File: src/rtl/multicycle_ctrl_pkg.sv
// rtl/multicycle_ctrl_pkg.sv - shared encodings for the multi-cycle core control path
package multicycle_ctrl_pkg;

   typedef enum logic [2:0] {
      ST_FETCH  = 3'd0,
      ST_DECODE = 3'd1,
      ST_EXEC   = 3'd2,
      ST_MEM    = 3'd3,
      ST_WB     = 3'd4,
      ST_HALT   = 3'd5
   } state_e;

   typedef enum logic [2:0] {
      CLS_R,
      CLS_I,
      CLS_LOAD,
      CLS_S,
      CLS_B,
      CLS_U,
      CLS_J,
      CLS_ILLEGAL
   } inst_class_e;

   localparam logic [6:0] OPCODE_R    = 7'b0110011;
   localparam logic [6:0] OPCODE_I    = 7'b0010011;
   localparam logic [6:0] OPCODE_LOAD = 7'b0000011;
   localparam logic [6:0] OPCODE_S    = 7'b0100011;
   localparam logic [6:0] OPCODE_B    = 7'b1100011;
   localparam logic [6:0] OPCODE_U    = 7'b0110111;
   localparam logic [6:0] OPCODE_J    = 7'b1101111;

   localparam logic [3:0] ALU_ADD    = 4'd0;
   localparam logic [3:0] ALU_SUB    = 4'd1;
   localparam logic [3:0] ALU_AND    = 4'd2;
   localparam logic [3:0] ALU_OR     = 4'd3;
   localparam logic [3:0] ALU_PASS_B = 4'd4;

   localparam logic [1:0] SRCB_RS2  = 2'b00;
   localparam logic [1:0] SRCB_UIMM = 2'b01;
   localparam logic [1:0] SRCB_IMM  = 2'b10;

   localparam logic [1:0] WDATA_ALU = 2'b00;
   localparam logic [1:0] WDATA_IMM = 2'b01;
   localparam logic [1:0] WDATA_MEM = 2'b10;
   localparam logic [1:0] WDATA_PC4 = 2'b11;

   localparam logic [1:0] CAUSE_NONE    = 2'b00;
   localparam logic [1:0] CAUSE_ILLEGAL = 2'b01;
   localparam logic [1:0] CAUSE_TIMEOUT = 2'b10;

   function automatic inst_class_e decode_class(input logic [6:0] opcode);
      case (opcode)
         OPCODE_R:    return CLS_R;
         OPCODE_I:    return CLS_I;
         OPCODE_LOAD: return CLS_LOAD;
         OPCODE_S:    return CLS_S;
         OPCODE_B:    return CLS_B;
         OPCODE_U:    return CLS_U;
         OPCODE_J:    return CLS_J;
         default:     return CLS_ILLEGAL;
      endcase
   endfunction

endpackage

File: src/rtl/multicycle_ctrl_if.sv
// rtl/multicycle_ctrl_if.sv - control/status bundle between the control FSM and the datapath
interface multicycle_ctrl_if;
   logic [31:0] instruction;
   logic        mem_ready;
   logic        branch_taken;
   logic        pc_we;
   logic        pc_src;
   logic        ir_we;
   logic        mem_req;
   logic        mem_we;
   logic        mem_addr_src;
   logic        rf_we;
   logic [1:0]  rf_wdata_src;
   logic [3:0]  alu_op;
   logic [1:0]  alu_src_b;
   logic        retire;
   logic        halted;
   logic [1:0]  cause;
   logic [2:0]  state;

   modport master (
      input  instruction, mem_ready, branch_taken,
      output pc_we, pc_src, ir_we, mem_req, mem_we, mem_addr_src, rf_we,
             rf_wdata_src, alu_op, alu_src_b, retire, halted, cause, state
   );

   modport slave (
      output instruction, mem_ready, branch_taken,
      input  pc_we, pc_src, ir_we, mem_req, mem_we, mem_addr_src, rf_we,
             rf_wdata_src, alu_op, alu_src_b, retire, halted, cause, state
   );
endinterface

File: src/rtl/alu_ctrl_map.sv
// rtl/alu_ctrl_map.sv - opcode/funct3/funct7 to ALU operation and operand-B select
module alu_ctrl_map
   import multicycle_ctrl_pkg::*;
(
   input  logic [6:0] opcode,
   input  logic [2:0] funct3,
   input  logic [6:0] funct7,
   output logic [3:0] alu_op,
   output logic [1:0] alu_src_b
);
   always_comb begin
      alu_op    = ALU_ADD;
      alu_src_b = SRCB_RS2;
      case (decode_class(opcode))
         CLS_R: begin
            case (funct3)
               3'b000:  alu_op = (funct7 == 7'b0100000) ? ALU_SUB : ALU_ADD;
               3'b110:  alu_op = ALU_OR;
               3'b111:  alu_op = ALU_AND;
               default: alu_op = ALU_ADD;
            endcase
         end
         CLS_I: begin
            alu_src_b = SRCB_IMM;
            case (funct3)
               3'b110:  alu_op = ALU_OR;
               3'b111:  alu_op = ALU_AND;
               default: alu_op = ALU_ADD;
            endcase
         end
         CLS_LOAD, CLS_S, CLS_J: alu_src_b = SRCB_IMM;
         CLS_U: begin
            alu_op    = ALU_PASS_B;
            alu_src_b = SRCB_UIMM;
         end
         // Branch compare is rs1 - rs2; the target adder lives in the datapath.
         CLS_B:   alu_op = ALU_SUB;
         default: alu_op = ALU_ADD;
      endcase
   end
endmodule

File: src/rtl/multicycle_ctrl.sv
// rtl/multicycle_ctrl.sv - FETCH/DECODE/EXEC/MEM/WB sequencer with bus timeout and halt
module multicycle_ctrl
   import multicycle_ctrl_pkg::*;
#(
   parameter int MEM_TIMEOUT = 16,
   parameter int CNT_W       = 5
) (
   input  logic              clk,
   input  logic              rst,
   multicycle_ctrl_if.master bus
);
   localparam logic [CNT_W-1:0] WAIT_LIMIT = CNT_W'(MEM_TIMEOUT);

   state_e           state_q, state_d;
   logic [CNT_W-1:0] wait_cnt;
   logic             halted_q;
   logic [1:0]       cause_q, cause_d;
   inst_class_e      cls;
   logic [3:0]       map_alu_op;
   logic [1:0]       map_alu_src_b;
   logic             mem_phase;
   logic             timeout;
   logic             unused_ir_bits;

   logic       pc_we, pc_src, ir_we, mem_req, mem_we, mem_addr_src, rf_we, retire;
   logic [1:0] rf_wdata_src, alu_src_b;
   logic [3:0] alu_op;

   assign cls            = decode_class(bus.instruction[6:0]);
   assign unused_ir_bits = ^{bus.instruction[24:15], bus.instruction[11:7]};

   alu_ctrl_map u_alu_ctrl_map (
      .opcode    (bus.instruction[6:0]),
      .funct3    (bus.instruction[14:12]),
      .funct7    (bus.instruction[31:25]),
      .alu_op    (map_alu_op),
      .alu_src_b (map_alu_src_b)
   );

   // A ready in the limit cycle still completes; only a missing ready there times out.
   assign mem_phase = (state_q == ST_FETCH) || (state_q == ST_MEM);
   assign timeout   = mem_phase && !bus.mem_ready && (wait_cnt == WAIT_LIMIT);

   always_comb begin
      state_d      = state_q;
      cause_d      = cause_q;
      pc_we        = 1'b0;
      pc_src       = 1'b0;
      ir_we        = 1'b0;
      mem_req      = 1'b0;
      mem_we       = 1'b0;
      mem_addr_src = 1'b0;
      rf_we        = 1'b0;
      rf_wdata_src = WDATA_ALU;
      alu_op       = ALU_ADD;
      alu_src_b    = SRCB_RS2;
      retire       = 1'b0;
      case (state_q)
         ST_FETCH: begin
            mem_req = 1'b1;
            if (bus.mem_ready) begin
               ir_we   = 1'b1;
               state_d = ST_DECODE;
            end else if (timeout) begin
               state_d = ST_HALT;
               cause_d = CAUSE_TIMEOUT;
            end
         end
         ST_DECODE: begin
            if (cls == CLS_ILLEGAL) begin
               state_d = ST_HALT;
               cause_d = CAUSE_ILLEGAL;
            end else begin
               state_d = ST_EXEC;
            end
         end
         ST_EXEC: begin
            alu_op    = map_alu_op;
            alu_src_b = map_alu_src_b;
            case (cls)
               CLS_R, CLS_I, CLS_U: state_d = ST_WB;
               CLS_LOAD, CLS_S:     state_d = ST_MEM;
               CLS_B: begin
                  pc_we   = 1'b1;
                  pc_src  = bus.branch_taken;
                  retire  = 1'b1;
                  state_d = ST_FETCH;
               end
               CLS_J: begin
                  rf_we        = 1'b1;
                  rf_wdata_src = WDATA_PC4;
                  pc_we        = 1'b1;
                  pc_src       = 1'b1;
                  retire       = 1'b1;
                  state_d      = ST_FETCH;
               end
               default: begin
                  state_d = ST_HALT;
                  cause_d = CAUSE_ILLEGAL;
               end
            endcase
         end
         ST_MEM: begin
            mem_req      = 1'b1;
            mem_addr_src = 1'b1;
            mem_we       = (cls == CLS_S);
            if (bus.mem_ready) begin
               if (cls == CLS_S) begin
                  pc_we   = 1'b1;
                  retire  = 1'b1;
                  state_d = ST_FETCH;
               end else begin
                  state_d = ST_WB;
               end
            end else if (timeout) begin
               state_d = ST_HALT;
               cause_d = CAUSE_TIMEOUT;
            end
         end
         ST_WB: begin
            rf_we = 1'b1;
            case (cls)
               CLS_U:    rf_wdata_src = WDATA_IMM;
               CLS_LOAD: rf_wdata_src = WDATA_MEM;
               default:  rf_wdata_src = WDATA_ALU;
            endcase
            pc_we   = 1'b1;
            retire  = 1'b1;
            state_d = ST_FETCH;
         end
         ST_HALT: state_d = ST_HALT;
         default: begin
            state_d = ST_HALT;
            cause_d = CAUSE_ILLEGAL;
         end
      endcase
   end

   always_ff @(posedge clk) begin
      if (!rst) begin
         state_q  <= ST_FETCH;
         wait_cnt <= '0;
         halted_q <= 1'b0;
         cause_q  <= CAUSE_NONE;
      end else begin
         state_q  <= state_d;
         cause_q  <= cause_d;
         halted_q <= (state_d == ST_HALT);
         if (state_d != state_q) begin
            wait_cnt <= '0;
         end else if (mem_phase && !bus.mem_ready) begin
            wait_cnt <= wait_cnt + CNT_W'(1);
         end
      end
   end

   // Strobes are masked while reset is low so an in-flight access drops at once.
   assign bus.pc_we        = rst & pc_we;
   assign bus.pc_src       = rst & pc_src;
   assign bus.ir_we        = rst & ir_we;
   assign bus.mem_req      = rst & mem_req;
   assign bus.mem_we       = rst & mem_we;
   assign bus.mem_addr_src = rst & mem_addr_src;
   assign bus.rf_we        = rst & rf_we;
   assign bus.retire       = rst & retire;
   assign bus.rf_wdata_src = rst ? rf_wdata_src : 2'b00;
   assign bus.alu_op       = rst ? alu_op : 4'd0;
   assign bus.alu_src_b    = rst ? alu_src_b : 2'b00;
   assign bus.halted       = halted_q;
   assign bus.cause        = cause_q;
   assign bus.state        = state_q;
endmodule

File: src/flat_wrapper.sv
// flat-port wrapper written by rule: the top's interface ports become plain ports
module multicycle_ctrl_flat import multicycle_ctrl_pkg::*;
#(
   parameter int MEM_TIMEOUT = 16,
   parameter int CNT_W       = 5
)
  (clk, rst, bus_instruction, bus_mem_ready, bus_branch_taken, bus_pc_we, bus_pc_src, bus_ir_we, bus_mem_req, bus_mem_we, bus_mem_addr_src, bus_rf_we, bus_rf_wdata_src, bus_alu_op, bus_alu_src_b, bus_retire, bus_halted, bus_cause, bus_state);
  multicycle_ctrl_if bus_i ();
  input  logic clk;
  input  logic rst;
  input wire logic [$bits(bus_i.instruction)-1:0] bus_instruction;
  input wire logic [$bits(bus_i.mem_ready)-1:0] bus_mem_ready;
  input wire logic [$bits(bus_i.branch_taken)-1:0] bus_branch_taken;
  output wire logic [$bits(bus_i.pc_we)-1:0] bus_pc_we;
  output wire logic [$bits(bus_i.pc_src)-1:0] bus_pc_src;
  output wire logic [$bits(bus_i.ir_we)-1:0] bus_ir_we;
  output wire logic [$bits(bus_i.mem_req)-1:0] bus_mem_req;
  output wire logic [$bits(bus_i.mem_we)-1:0] bus_mem_we;
  output wire logic [$bits(bus_i.mem_addr_src)-1:0] bus_mem_addr_src;
  output wire logic [$bits(bus_i.rf_we)-1:0] bus_rf_we;
  output wire logic [$bits(bus_i.rf_wdata_src)-1:0] bus_rf_wdata_src;
  output wire logic [$bits(bus_i.alu_op)-1:0] bus_alu_op;
  output wire logic [$bits(bus_i.alu_src_b)-1:0] bus_alu_src_b;
  output wire logic [$bits(bus_i.retire)-1:0] bus_retire;
  output wire logic [$bits(bus_i.halted)-1:0] bus_halted;
  output wire logic [$bits(bus_i.cause)-1:0] bus_cause;
  output wire logic [$bits(bus_i.state)-1:0] bus_state;
  assign bus_i.instruction = bus_instruction;
  assign bus_i.mem_ready = bus_mem_ready;
  assign bus_i.branch_taken = bus_branch_taken;
  assign bus_pc_we = bus_i.pc_we;
  assign bus_pc_src = bus_i.pc_src;
  assign bus_ir_we = bus_i.ir_we;
  assign bus_mem_req = bus_i.mem_req;
  assign bus_mem_we = bus_i.mem_we;
  assign bus_mem_addr_src = bus_i.mem_addr_src;
  assign bus_rf_we = bus_i.rf_we;
  assign bus_rf_wdata_src = bus_i.rf_wdata_src;
  assign bus_alu_op = bus_i.alu_op;
  assign bus_alu_src_b = bus_i.alu_src_b;
  assign bus_retire = bus_i.retire;
  assign bus_halted = bus_i.halted;
  assign bus_cause = bus_i.cause;
  assign bus_state = bus_i.state;
  multicycle_ctrl #(.MEM_TIMEOUT(MEM_TIMEOUT), .CNT_W(CNT_W)) u_core (.clk(clk), .rst(rst), .bus(bus_i));
endmodule
File: config.mk
export PLATFORM = ihp-sg13g2
export DESIGN_NAME = multicycle_ctrl_flat
export DESIGN_NICKNAME = d
export VERILOG_FILES = /design/src/rtl/multicycle_ctrl_pkg.sv /design/src/rtl/multicycle_ctrl_if.sv /design/src/rtl/alu_ctrl_map.sv /design/src/rtl/multicycle_ctrl.sv /design/src/flat_wrapper.sv
export SDC_FILE = /design/constraint.sdc
export NUM_CORES = 1
export LEC_CHECK = 0
export ABC_AREA = 0
export BUFFER_PORTS_ARGS = -buffer_cell sg13g2_buf_4
export CAP_MARGIN = 10
export CORE_MARGIN = 22
export CORE_UTILIZATION = 45
export DETAILED_ROUTE_END_ITERATION = 10
export MAX_ROUTING_LAYER = Metal4
export PLACE_DENSITY = 0.74
export SYNTH_ARGS = -nofsm -noshare
export SYNTH_HDL_FRONTEND = slang
export SYNTH_HIERARCHICAL = 1
export SYNTH_SLANG_ARGS = --single-unit
File: constraint.sdc
create_clock -name clk -period 1.88 [get_ports clk]
set_input_delay 0.188 -clock clk [delete_from_list [all_inputs] [get_ports clk]]
set_output_delay 0.188 -clock clk [all_outputs]
set_load 0.03 [all_outputs]
==> results of run 1 <==
-- final cells by class --
class,count,area (sq um),area share [%]
repair buffers,51,670,23.5
flip-flops and latches,11,539,19.0
clock buffers,3,27.2,0.957
tie cells,12,87.1,3.06
multi-input cells,148,1470,51.6
clock inverters,1,5.44,0.191
inverters,9,49.0,1.72
-- how the worst max path moves through the flow --
stage | end | start | slack, ns
2_1_floorplan | bus_rf_wdata_src[0] | u_core/bus.state[0]$_SDFF_PN0_ | 0.53
3_3_place_gp | u_core/wait_cnt[2]$_SDFFE_PP0P_ | bus_instruction[2] | 0.48
3_5_place_dp | u_core/wait_cnt[0]$_SDFFE_PP0P_ | bus_instruction[2] | 0.43
4_1_cts | bus_pc_we | u_core/bus.state[0]$_SDFF_PN0_ | 0.32
5_1_grt | bus_rf_wdata_src[0] | u_core/bus.state[0]$_SDFF_PN0_ | 0.15
6_report | bus_pc_we | u_core/bus.state[0]$_SDFF_PN0_ | 0.33
-- cell usage after synthesis, types with 6 or more instances --
cell | n | area, sq um
inv_1 | 9 | 49.0
nor2_1 | 22 | 160
nand2b_1 | 8 | 72.6
and2_1 | 13 | 118
nor2b_1 | 7 | 63.5
a21oi_1 | 12 | 109
nand3_1 | 7 | 63.5
nor4_1 | 7 | 76.2
nand2_1 | 14 | 102
nand4_1 | 6 | 65.3
o21ai_1 | 13 | 118
dfrbpq_1 | 11 | 539
-- cells by family after synthesis --
group / after synthesis / share of synthesized area [%]
mux: 2 / 1.67
flops: 11 / 24.8
simple gates: 103 / 44.2
other cells: 2 / 0.668
compound gates: 37 / 17.6
xor+xnor: 6 / 4.01
buf+inv: 16 / 7.02
-- worst min-delay path, cell delays in order --
cell	delay, ns
buf_4	0.07
nand2b_1	0.07
nor2_1	0.05
-- layer usage --
| metal | vias up | part of all wire, % | track usage [%] |
|---|---|---|---|
| Metal5 | - | 0 | - |
| Metal4 | 0 | 3.3 | 0.0384 |
| Metal3 | 45 | 39 | 7.67 |
| Metal1 | 730 | - | - |
| Metal2 | 629 | 58 | 16.6 |
-- power breakdown --
part / switching (mW) / internal, mW
registers: 0.0131 / 0.339
logic: 0.117 / 0.0974
clock network: 0.0454 / 0.0334
total: 0.176 / 0.470
-- sequential cells by signal, indices dropped and copies added (netlist names) --
register           cells
u_core/bus.state       3
u_core/wait_cnt        5
u_core/bus.halted      1
u_core/bus.cause       2
==> metrics, run 1 <==
hold_sp=rst; Worst path slowest cell=dfrbpq_1; Hold WS=0.235 ns; Routed Antenna Nets=0; Worst path depth=8; syn avg cell area=about 12 sq um; Critical Path, Cell by Cell=buf_1, nor2b_1, and2_1, nand2_1, o21ai_1, o21ai_1, inv_1, buf_4; Metal4 WL=169 um; Max rail drop VDD=~0.0018 V; most frequent cells in the layout=41 x buf_4, 22 x nor2_1, 14 x nand2_1; worst skew pair latency=0.16 ns; Max-Cap Viols=0; setup violators final=0; Mapped Area=approximately 0.0022 sq mm; Starting Density=46.2%; clock buffer depth=2; Layout area overhead=30.9%; port bufs=roughly 40; dpl hpwl=4480 um; DIE AREA=roughly 0.013 sq mm; Initial DRC Count=between 70 and 80; Yosys reg bits=11; Tap Cells=0; Worst Clk Skew=0.00422 ns; Hold Crit Class=in -> reg; Gate Count Post-Synth=roughly 180; CTS clk-pin slew, worst paths=0.06 ns; Critical Path End Type=primary output; Slew HR=approximately nine tenths; P per Cell Area=227 mW/mm^2; chip height=113 um; gr usage total=8.07%; crit path time final=1.55 ns; Setup WS post-layout=0.331 ns; Setup Fix Bufs, Post-CTS=0; sequential fraction of the synthesis area=24.8%; max-fanout violation count=0; f_max=646 MHz; hold buffer count at cts=0; WP data arrival=1.36 ns; clock root buffer master=buf_2; Layout Cell Area excl Fill=0.00284 sq mm; CP peak stage delay=0.26 ns; Placement Setup Slack=0.429 ns; most common cell after layout, fill and taps aside=buf_4; clock sink count=11; period utilisation layout=82.4%; largest net degree at the start of global routing=9; RSZ-0062 raised after global routing=false; non-filler cells, final=between 200 and 250; most frequent CP cell=o21ai_1; Metal3 wire length=2010 um; vias per inst=5.97; yosys warns=5; Slew @ Worst Pin=0.277 ns; vias in the first global route=1371; dpl cells=231; Reg2Reg Depth=7; nets=about 270; Placed Instance Area=between 0.002 and 0.003 sq mm; hold path cells=3; Crit Path Class=reg -> out; Synth Flop Type=dfrbpq_1; Fillers=263; power after layout=646 uW; WL Metal2=2990 um; Final Util=60.5%; Yosys cell types=36; worst reg2reg setup slack=0.56 ns; RR Endpoint=u_core/wait_cnt[4]$_SDFFE_PP0P_; I/O Pins=58; Max Slew Vio Count=0; initial antenna violation count=0; Req. time, crit path=1.69 ns; Die W=113 um; DRT Wirelength=5170 um; layout cell share with drive strength beyond 1=22.6%; first-pass GRT wire length=8480 um; TritonRoute pass-1 iters=4; Hold Path End=u_core/bus.state[1]$_SDFF_PN0_; CTS Buf Count=3; total gr overflow=0; H-tree levels=1; core area=around 0.0047 sq mm; Avg WL per Cell=22.0 um; vias=1404; Worst Setup Start Kind=register; DR DRC count=0; Rows=18; Placer Congestion=between 0.6 and 0.7; outcome=completed; Pleak=134 nW; r2r startpoint=u_core/bus.state[1]$_SDFF_PN0_; antenna diode count=0; Top delay family on crit path=simple AND/OR/NAND/NOR gates; CTS tree=done; post-CTS sizing=0; worst-path maximum fanout=7; Final TNS setup=0 ns; CP Buf/Inv Count=3; Fin. Hold Viols=0
(Power assumes the default switching activity.)
==> run 2: changes to the inputs <==
--- a/config.mk
+++ b/config.mk
@@ -12,7 +12,7 @@
 export CORE_UTILIZATION = 45
 export DETAILED_ROUTE_END_ITERATION = 10
 export MAX_ROUTING_LAYER = Metal4
-export PLACE_DENSITY = 0.74
+export PLACE_DENSITY = 0.77
 export SYNTH_ARGS = -nofsm -noshare
 export SYNTH_HDL_FRONTEND = slang
 export SYNTH_HIERARCHICAL = 1
==> constraint.sdc (replaced) <==
create_clock -name clk -period 1.3 [get_ports clk]
set_input_delay 0.13 -clock clk [delete_from_list [all_inputs] [get_ports clk]]
set_output_delay 0.13 -clock clk [all_outputs]
set_load 0.03 [all_outputs]
==> metrics, run 2 (synthesis results as in run 1) <==
crit path time final=1.24 ns; DIE AREA=0.0129 sq mm; Worst path slowest cell=dfrbpq_2; clock root buffer master=buf_2; Largest register FFs=5; vias per inst=6.02; worst reg2reg setup slack=0.10 ns; DRT Wirelength=5590 um; f_max=approximately 810 MHz; Worst Setup Start Kind=register; Final Util=62.8%; worst-path maximum fanout=5; DR DRC count=0; setup violators final=0; total gr overflow=0; Starting Density=46.2%; CTS tree=done; register area=544 sq um; vias=roughly 1500; Fin. Hold Viols=0; Max Slew Vio Count=0; CTS clk-pin slew, worst paths=0.07 ns; area of the multi-input gates=0.00150 sq mm; gr usage total=between 8 and 9%; Routed Antenna Nets=0; most common cell after layout, fill and taps aside=buf_4; Setup WS post-layout=0.0584 ns; P per Cell Area=329 mW/mm^2; Crit Path Class=reg -> out; CP peak stage delay=0.22 ns; Slew @ Worst Pin=0.236 ns; Metal3 wire length=2110 um; CP Buf/Inv Count=1; WP data arrival=1.11 ns; Max rail drop VDD=0.00292 V; Worst Clk Skew=between 0.001 and 0.0015 ns; largest register by flop count=u_core/wait_cnt; Fillers=around 280; H-tree levels=1; Slew HR=90.6%; initial antenna violation count=0; non-filler cells, final=245; Pleak=122 nW; Critical Path, Cell by Cell=nor2_2, nand2_2, nor4_2, nand4_1, a21oi_1, buf_4; clock buffer depth=2; WL Metal2=~3100 um; Top delay family on crit path=simple AND/OR/NAND/NOR gates; port bufs=41; layout cell share with drive strength beyond 1=25.3%; Layout area overhead=36.0%; RSZ-0062 raised after global routing=true; Die W=~110 um; TritonRoute pass-1 iters=4; dpl cells=236; first-pass GRT wire length=8930 um; most frequent cells in the layout=41 x buf_4, 20 x buf_1, 20 x nor2_1; clock sink count=11; Avg WL per Cell=22.8 um; period utilisation layout=95.5%; Critical Path End Type=primary output; Hold Crit Class=in -> reg; Placer Congestion=0.596; nets=282; largest net degree at the start of global routing=9; core area=0.00470 sq mm; Tap Cells=0; antenna diode count=0; power after layout=971 uW; Metal4 WL=345 um; chip height=113 um; Placed Instance Area=0.00284 sq mm; Req. time, crit path=about 1.2 ns; Placement Setup Slack=0.0532 ns; I/O Pins=58; Initial DRC Count=110; outcome=completed; max-fanout violation count=0; Max-Cap Viols=0; dpl hpwl=4630 um; hold buffer count at cts=0; CTS Buf Count=3; vias in the first global route=1422; Layout Cell Area excl Fill=about 0.0030 sq mm; Rows=18; worst skew pair latency=0.17 ns
## run 2: routing by layer
metal   up-vias  part of all wire (%)  track usage [%]
Metal1      753                     -                -
Metal2      658                    56             17.7
Metal3       65                    38             7.99
Metal4        0                   6.2                0
Metal5        -                     0                -
## run 2: report_power, final
| group | total, mW | switching, mW | internal [mW] |
|---|---|---|---|
| clock network | 0.123 | 0.0739 | 0.0485 |
| registers | 0.511 | 0.0179 | 0.493 |
| logic | 0.338 | 0.183 | 0.155 |
| total | 0.971 | 0.275 | 0.696 |
## run 2: layout make-up
class,count,share of cell area [%]
Timing Repair Buffer,61,25.1
Tie cell,12,2.95
Clock buffer,3,0.921
Clock inverter,1,0.184
Sequential cell,11,18.4
Multi-Input combinational cell,148,50.8
Inverter,9,1.66
## run 2: repair_timing
item | 4_1_cts | 5_1_grt
cloned | 0 | 0
gates resized for setup | 5 | 5
setup endpoints to repair | 11 | 7
setup buffers | 0 | 5
pin swaps | 2 | 3
## run 2: worst reg2reg max path, stage delays in order, from the launching register on
cell	delay (ns)
dfrbpq_2	0.23
buf_1	0.17
nand2b_1	0.11
a21o_1	0.15
o21ai_1	0.11
o21ai_1	0.08
a21o_2	0.17
nor2_1	0.07
## run 2: metrics by stage
step	TNS, ns	hold WS, ns
6_report	0	0.179
5_1_grt	-0.0632	0.191
4_1_cts	0	0.177
3_5_place_dp	0	0.315
3_3_place_gp	0	0.310
2_1_floorplan	0	0.244
## run 2: path summary, 6_finish.rpt
kind | from | end | cells after the start
setup / recovery | u_core/bus.state[0]$_SDFF_PN0_ | bus_rf_wdata_src[0] | 6
hold / removal | rst | u_core/bus.state[1]$_SDFF_PN0_ | 3
setup reg to reg | u_core/bus.state[1]$_SDFF_PN0_ | u_core/wait_cnt[2]$_SDFFE_PP0P_ | 7
hold reg to reg | u_core/bus.cause[0]$_SDFFE_PN0P_ | u_core/bus.cause[0]$_SDFFE_PN0P_ | 2
==> run 3: changes to the inputs <==
--- a/config.mk
+++ b/config.mk
@@ -8,12 +8,11 @@
 export ABC_AREA = 0
 export BUFFER_PORTS_ARGS = -buffer_cell sg13g2_buf_4
 export CAP_MARGIN = 10
-export CORE_MARGIN = 22
-export CORE_UTILIZATION = 45
+export CORE_MARGIN = 25
+export CORE_UTILIZATION = 44
 export DETAILED_ROUTE_END_ITERATION = 10
 export MAX_ROUTING_LAYER = Metal4
-export PLACE_DENSITY = 0.77
+export PLACE_DENSITY = 0.78
 export SYNTH_ARGS = -nofsm -noshare
 export SYNTH_HDL_FRONTEND = slang
-export SYNTH_HIERARCHICAL = 1
 export SYNTH_SLANG_ARGS = --single-unit
==> metrics, run 3 <==
DR DRC count=0; worst skew pair latency=0.17 ns; Pleak=112 nW; crit path time final=1.21 ns; Placer Congestion=just under 0.7; Slew @ Worst Pin=0.333 ns; Final Util=63.5%; Max rail drop VDD=roughly 0.0033 V; clock root buffer master=buf_2; gr usage total=about 6.7%; worst-path maximum fanout=5; RR Endpoint=u_core.wait_cnt[0]$_SDFFE_PP0P_; antenna diode count=0; Gate Count Post-Synth=between 150 and 200; setup violators final=0; Layout area overhead=40.0%; CP Buf/Inv Count=2; RSZ-0062 raised after global routing=true; Routed Antenna Nets=0; Slew HR=between 80% and 90%; Initial DRC Count=90; hold buffer count at cts=0; Die W=between 100 and 150 um; DRT Wirelength=4850 um; Critical Path End Type=primary output; Commonest cells post-synth=20 x nor2_1, 16 x a21oi_1, 12 x inv_1, 12 x nand2_1; Max-Cap Viols=0; most instantiated library cell after synthesis=nor2_1; Top delay family on crit path=compound AO/OA/AOI/OAI gates; largest register by flop count=u_core.wait_cnt; syn avg cell area=between 10 and 15 sq um; clock sink count=11; Mapped Area=0.00190 sq mm; vias in the first global route=1257; Largest register FFs=5; Hold Path End=u_core.bus.cause[1]$_SDFFE_PN0P_; Fin. Hold Viols=0; outcome=completed; Area contributors post-synth=dfrbpq_1 28%, a21oi_1 7.6%, nor2_1 7.6%; r2r startpoint=u_core.bus.state[0]$_SDFF_PN0_; Worst Setup Start Kind=register; WP data arrival=1.08 ns; CTS tree=done; core area=0.00419 sq mm; Final TNS setup=0 ns; Tap Cells=0; Synth Flop Type=dfrbpq_1; DIE AREA=approximately 0.013 sq mm; Avg WL per Cell=22.1 um; hold_sp=rst; clock buffer depth=2; Yosys reg bits=11; Req. time, crit path=1.17 ns; Setup WS post-layout=0.0871 ns; layout cell share with drive strength beyond 1=28.3%; f_max=between 800 and 900 MHz; nets=about 260; sequential fraction of the synthesis area=28.3%; vias=1291; Reg2Reg Depth=8; largest net degree at the start of global routing=9; CTS Buf Count=3; top-area cell type share of the netlist area=between 20% and 30%; power after layout=around 940 uW; yosys warns=1; most common cell after layout, fill and taps aside=buf_4; Placement Setup Slack=0.0587 ns; P per Cell Area=352 mW/mm^2; Worst path slowest cell=dfrbpq_2; vias per inst=~5.9; I/O Pins=58; Starting Density=45.3%; most frequent cells in the layout=41 x buf_4, 19 x nor2_1, 16 x a21oi_1; Worst Clk Skew=~0.00039 ns; non-filler cells, final=219; period utilisation layout=93.3%; TritonRoute pass-1 iters=4; total gr overflow=0; Crit Path Class=reg -> out; chip height=about 120 um; Rows=17; dpl cells=208; dpl hpwl=between 4000 and 5000 um; port bufs=a little over 40; CP peak stage delay=around 0.22 ns; Max Slew Vio Count=0; Fillers=241; first-pass GRT wire length=7550 um; Hold Crit Class=in -> reg; hold path cells=3; worst reg2reg setup slack=0.12 ns; Critical Path, Cell by Cell=nor2b_2, buf_2, nand3_1, o21ai_1, a21o_1, buf_4; CTS clk-pin slew, worst paths=0.07 ns; initial antenna violation count=0; Yosys cell types=31; max-fanout violation count=0; area leader, netlist=dfrbpq_1; H-tree levels=1
run 3: area by class of cell:
class / instances / area (sq um) / area share [%]
Sequential cell: 11 / 543 / 20.4
Clock inverter: 1 / 5.44 / 0.204
Tie cell: 12 / 87.1 / 3.27
Timing Repair Buffer: 59 / 733 / 27.5
Multi-Input combinational cell: 120 / 1190 / 44.9
Inverter: 13 / 72.6 / 2.73
Clock buffer: 3 / 27.2 / 1.02
run 3: worst max path at each step:
| stage | to | start | cells past startpoint | slack, ns |
|---|---|---|---|---|
| 2_1_floorplan | bus_retire | u_core.bus.state[1]$_SDFF_PN0_ | 7 | 0.001 |
| 3_3_place_gp | u_core.bus.halted$_SDFF_PN0_ | bus_instruction[2] | 7 | 0.12 |
| 3_5_place_dp | u_core.wait_cnt[0]$_SDFFE_PP0P_ | bus_instruction[4] | 8 | 0.06 |
| 4_1_cts | bus_retire | u_core.bus.state[2]$_SDFF_PN0_ | 7 | 0.03 |
| 5_1_grt | bus_pc_we | u_core.bus.state[1]$_SDFF_PN0_ | 7 | -0.03 |
| 6_report | bus_retire | u_core.bus.state[1]$_SDFF_PN0_ | 6 | 0.09 |
run 3: what timing repair did:
item	4_1_cts	5_1_grt
setup buffers	2	5
setup endpoints to repair	2	11
pin swaps	0	5
resized for setup	1	7
run 3: metrics by stage:
step	instance area, sq um	hold WS [ns]
final	2660	0.166
after global routing	2660	0.163
after CTS	2600	0.154
after detailed placement	2550	0.333
after global placement	2550	0.315
after floorplan	1980	0.251
run 3: tightest hold or removal path, cell delays in order:
cell,delay (ns)
buf_4,0.07
inv_2,0.06
a21oi_1,0.04
run 3: cells by family (layout without fill, tap and decap cells):
kind of cell | Yosys count | in the layout | synth area share, %
AO/OA/AOI/OAI | 33 | 33 | 17.2
XOR/XNOR | 6 | 6 | 4.58
buffers and inverters | 22 | 76 | 9.07
flip-flops | 11 | 11 | 28.3
multiplexers | 1 | 1 | 0.954
other | 2 | 12 | 0.763
AND/OR/NAND/NOR | 80 | 80 | 39.1
run 3: per-layer routing:
layer	wire length, um	global-route usage (%)	vias to the layer above
Metal5	0	-	-
Metal1	-	-	660
Metal3	2030	7.02	44
Metal2	2620	12.9	587
Metal4	205	0	0
run 3: report_power, final:
part,internal (mW),switching [mW]
combinational,0.134,0.171
sequential,0.489,0.0189
clock,0.0486,0.0755
total,0.671,0.266
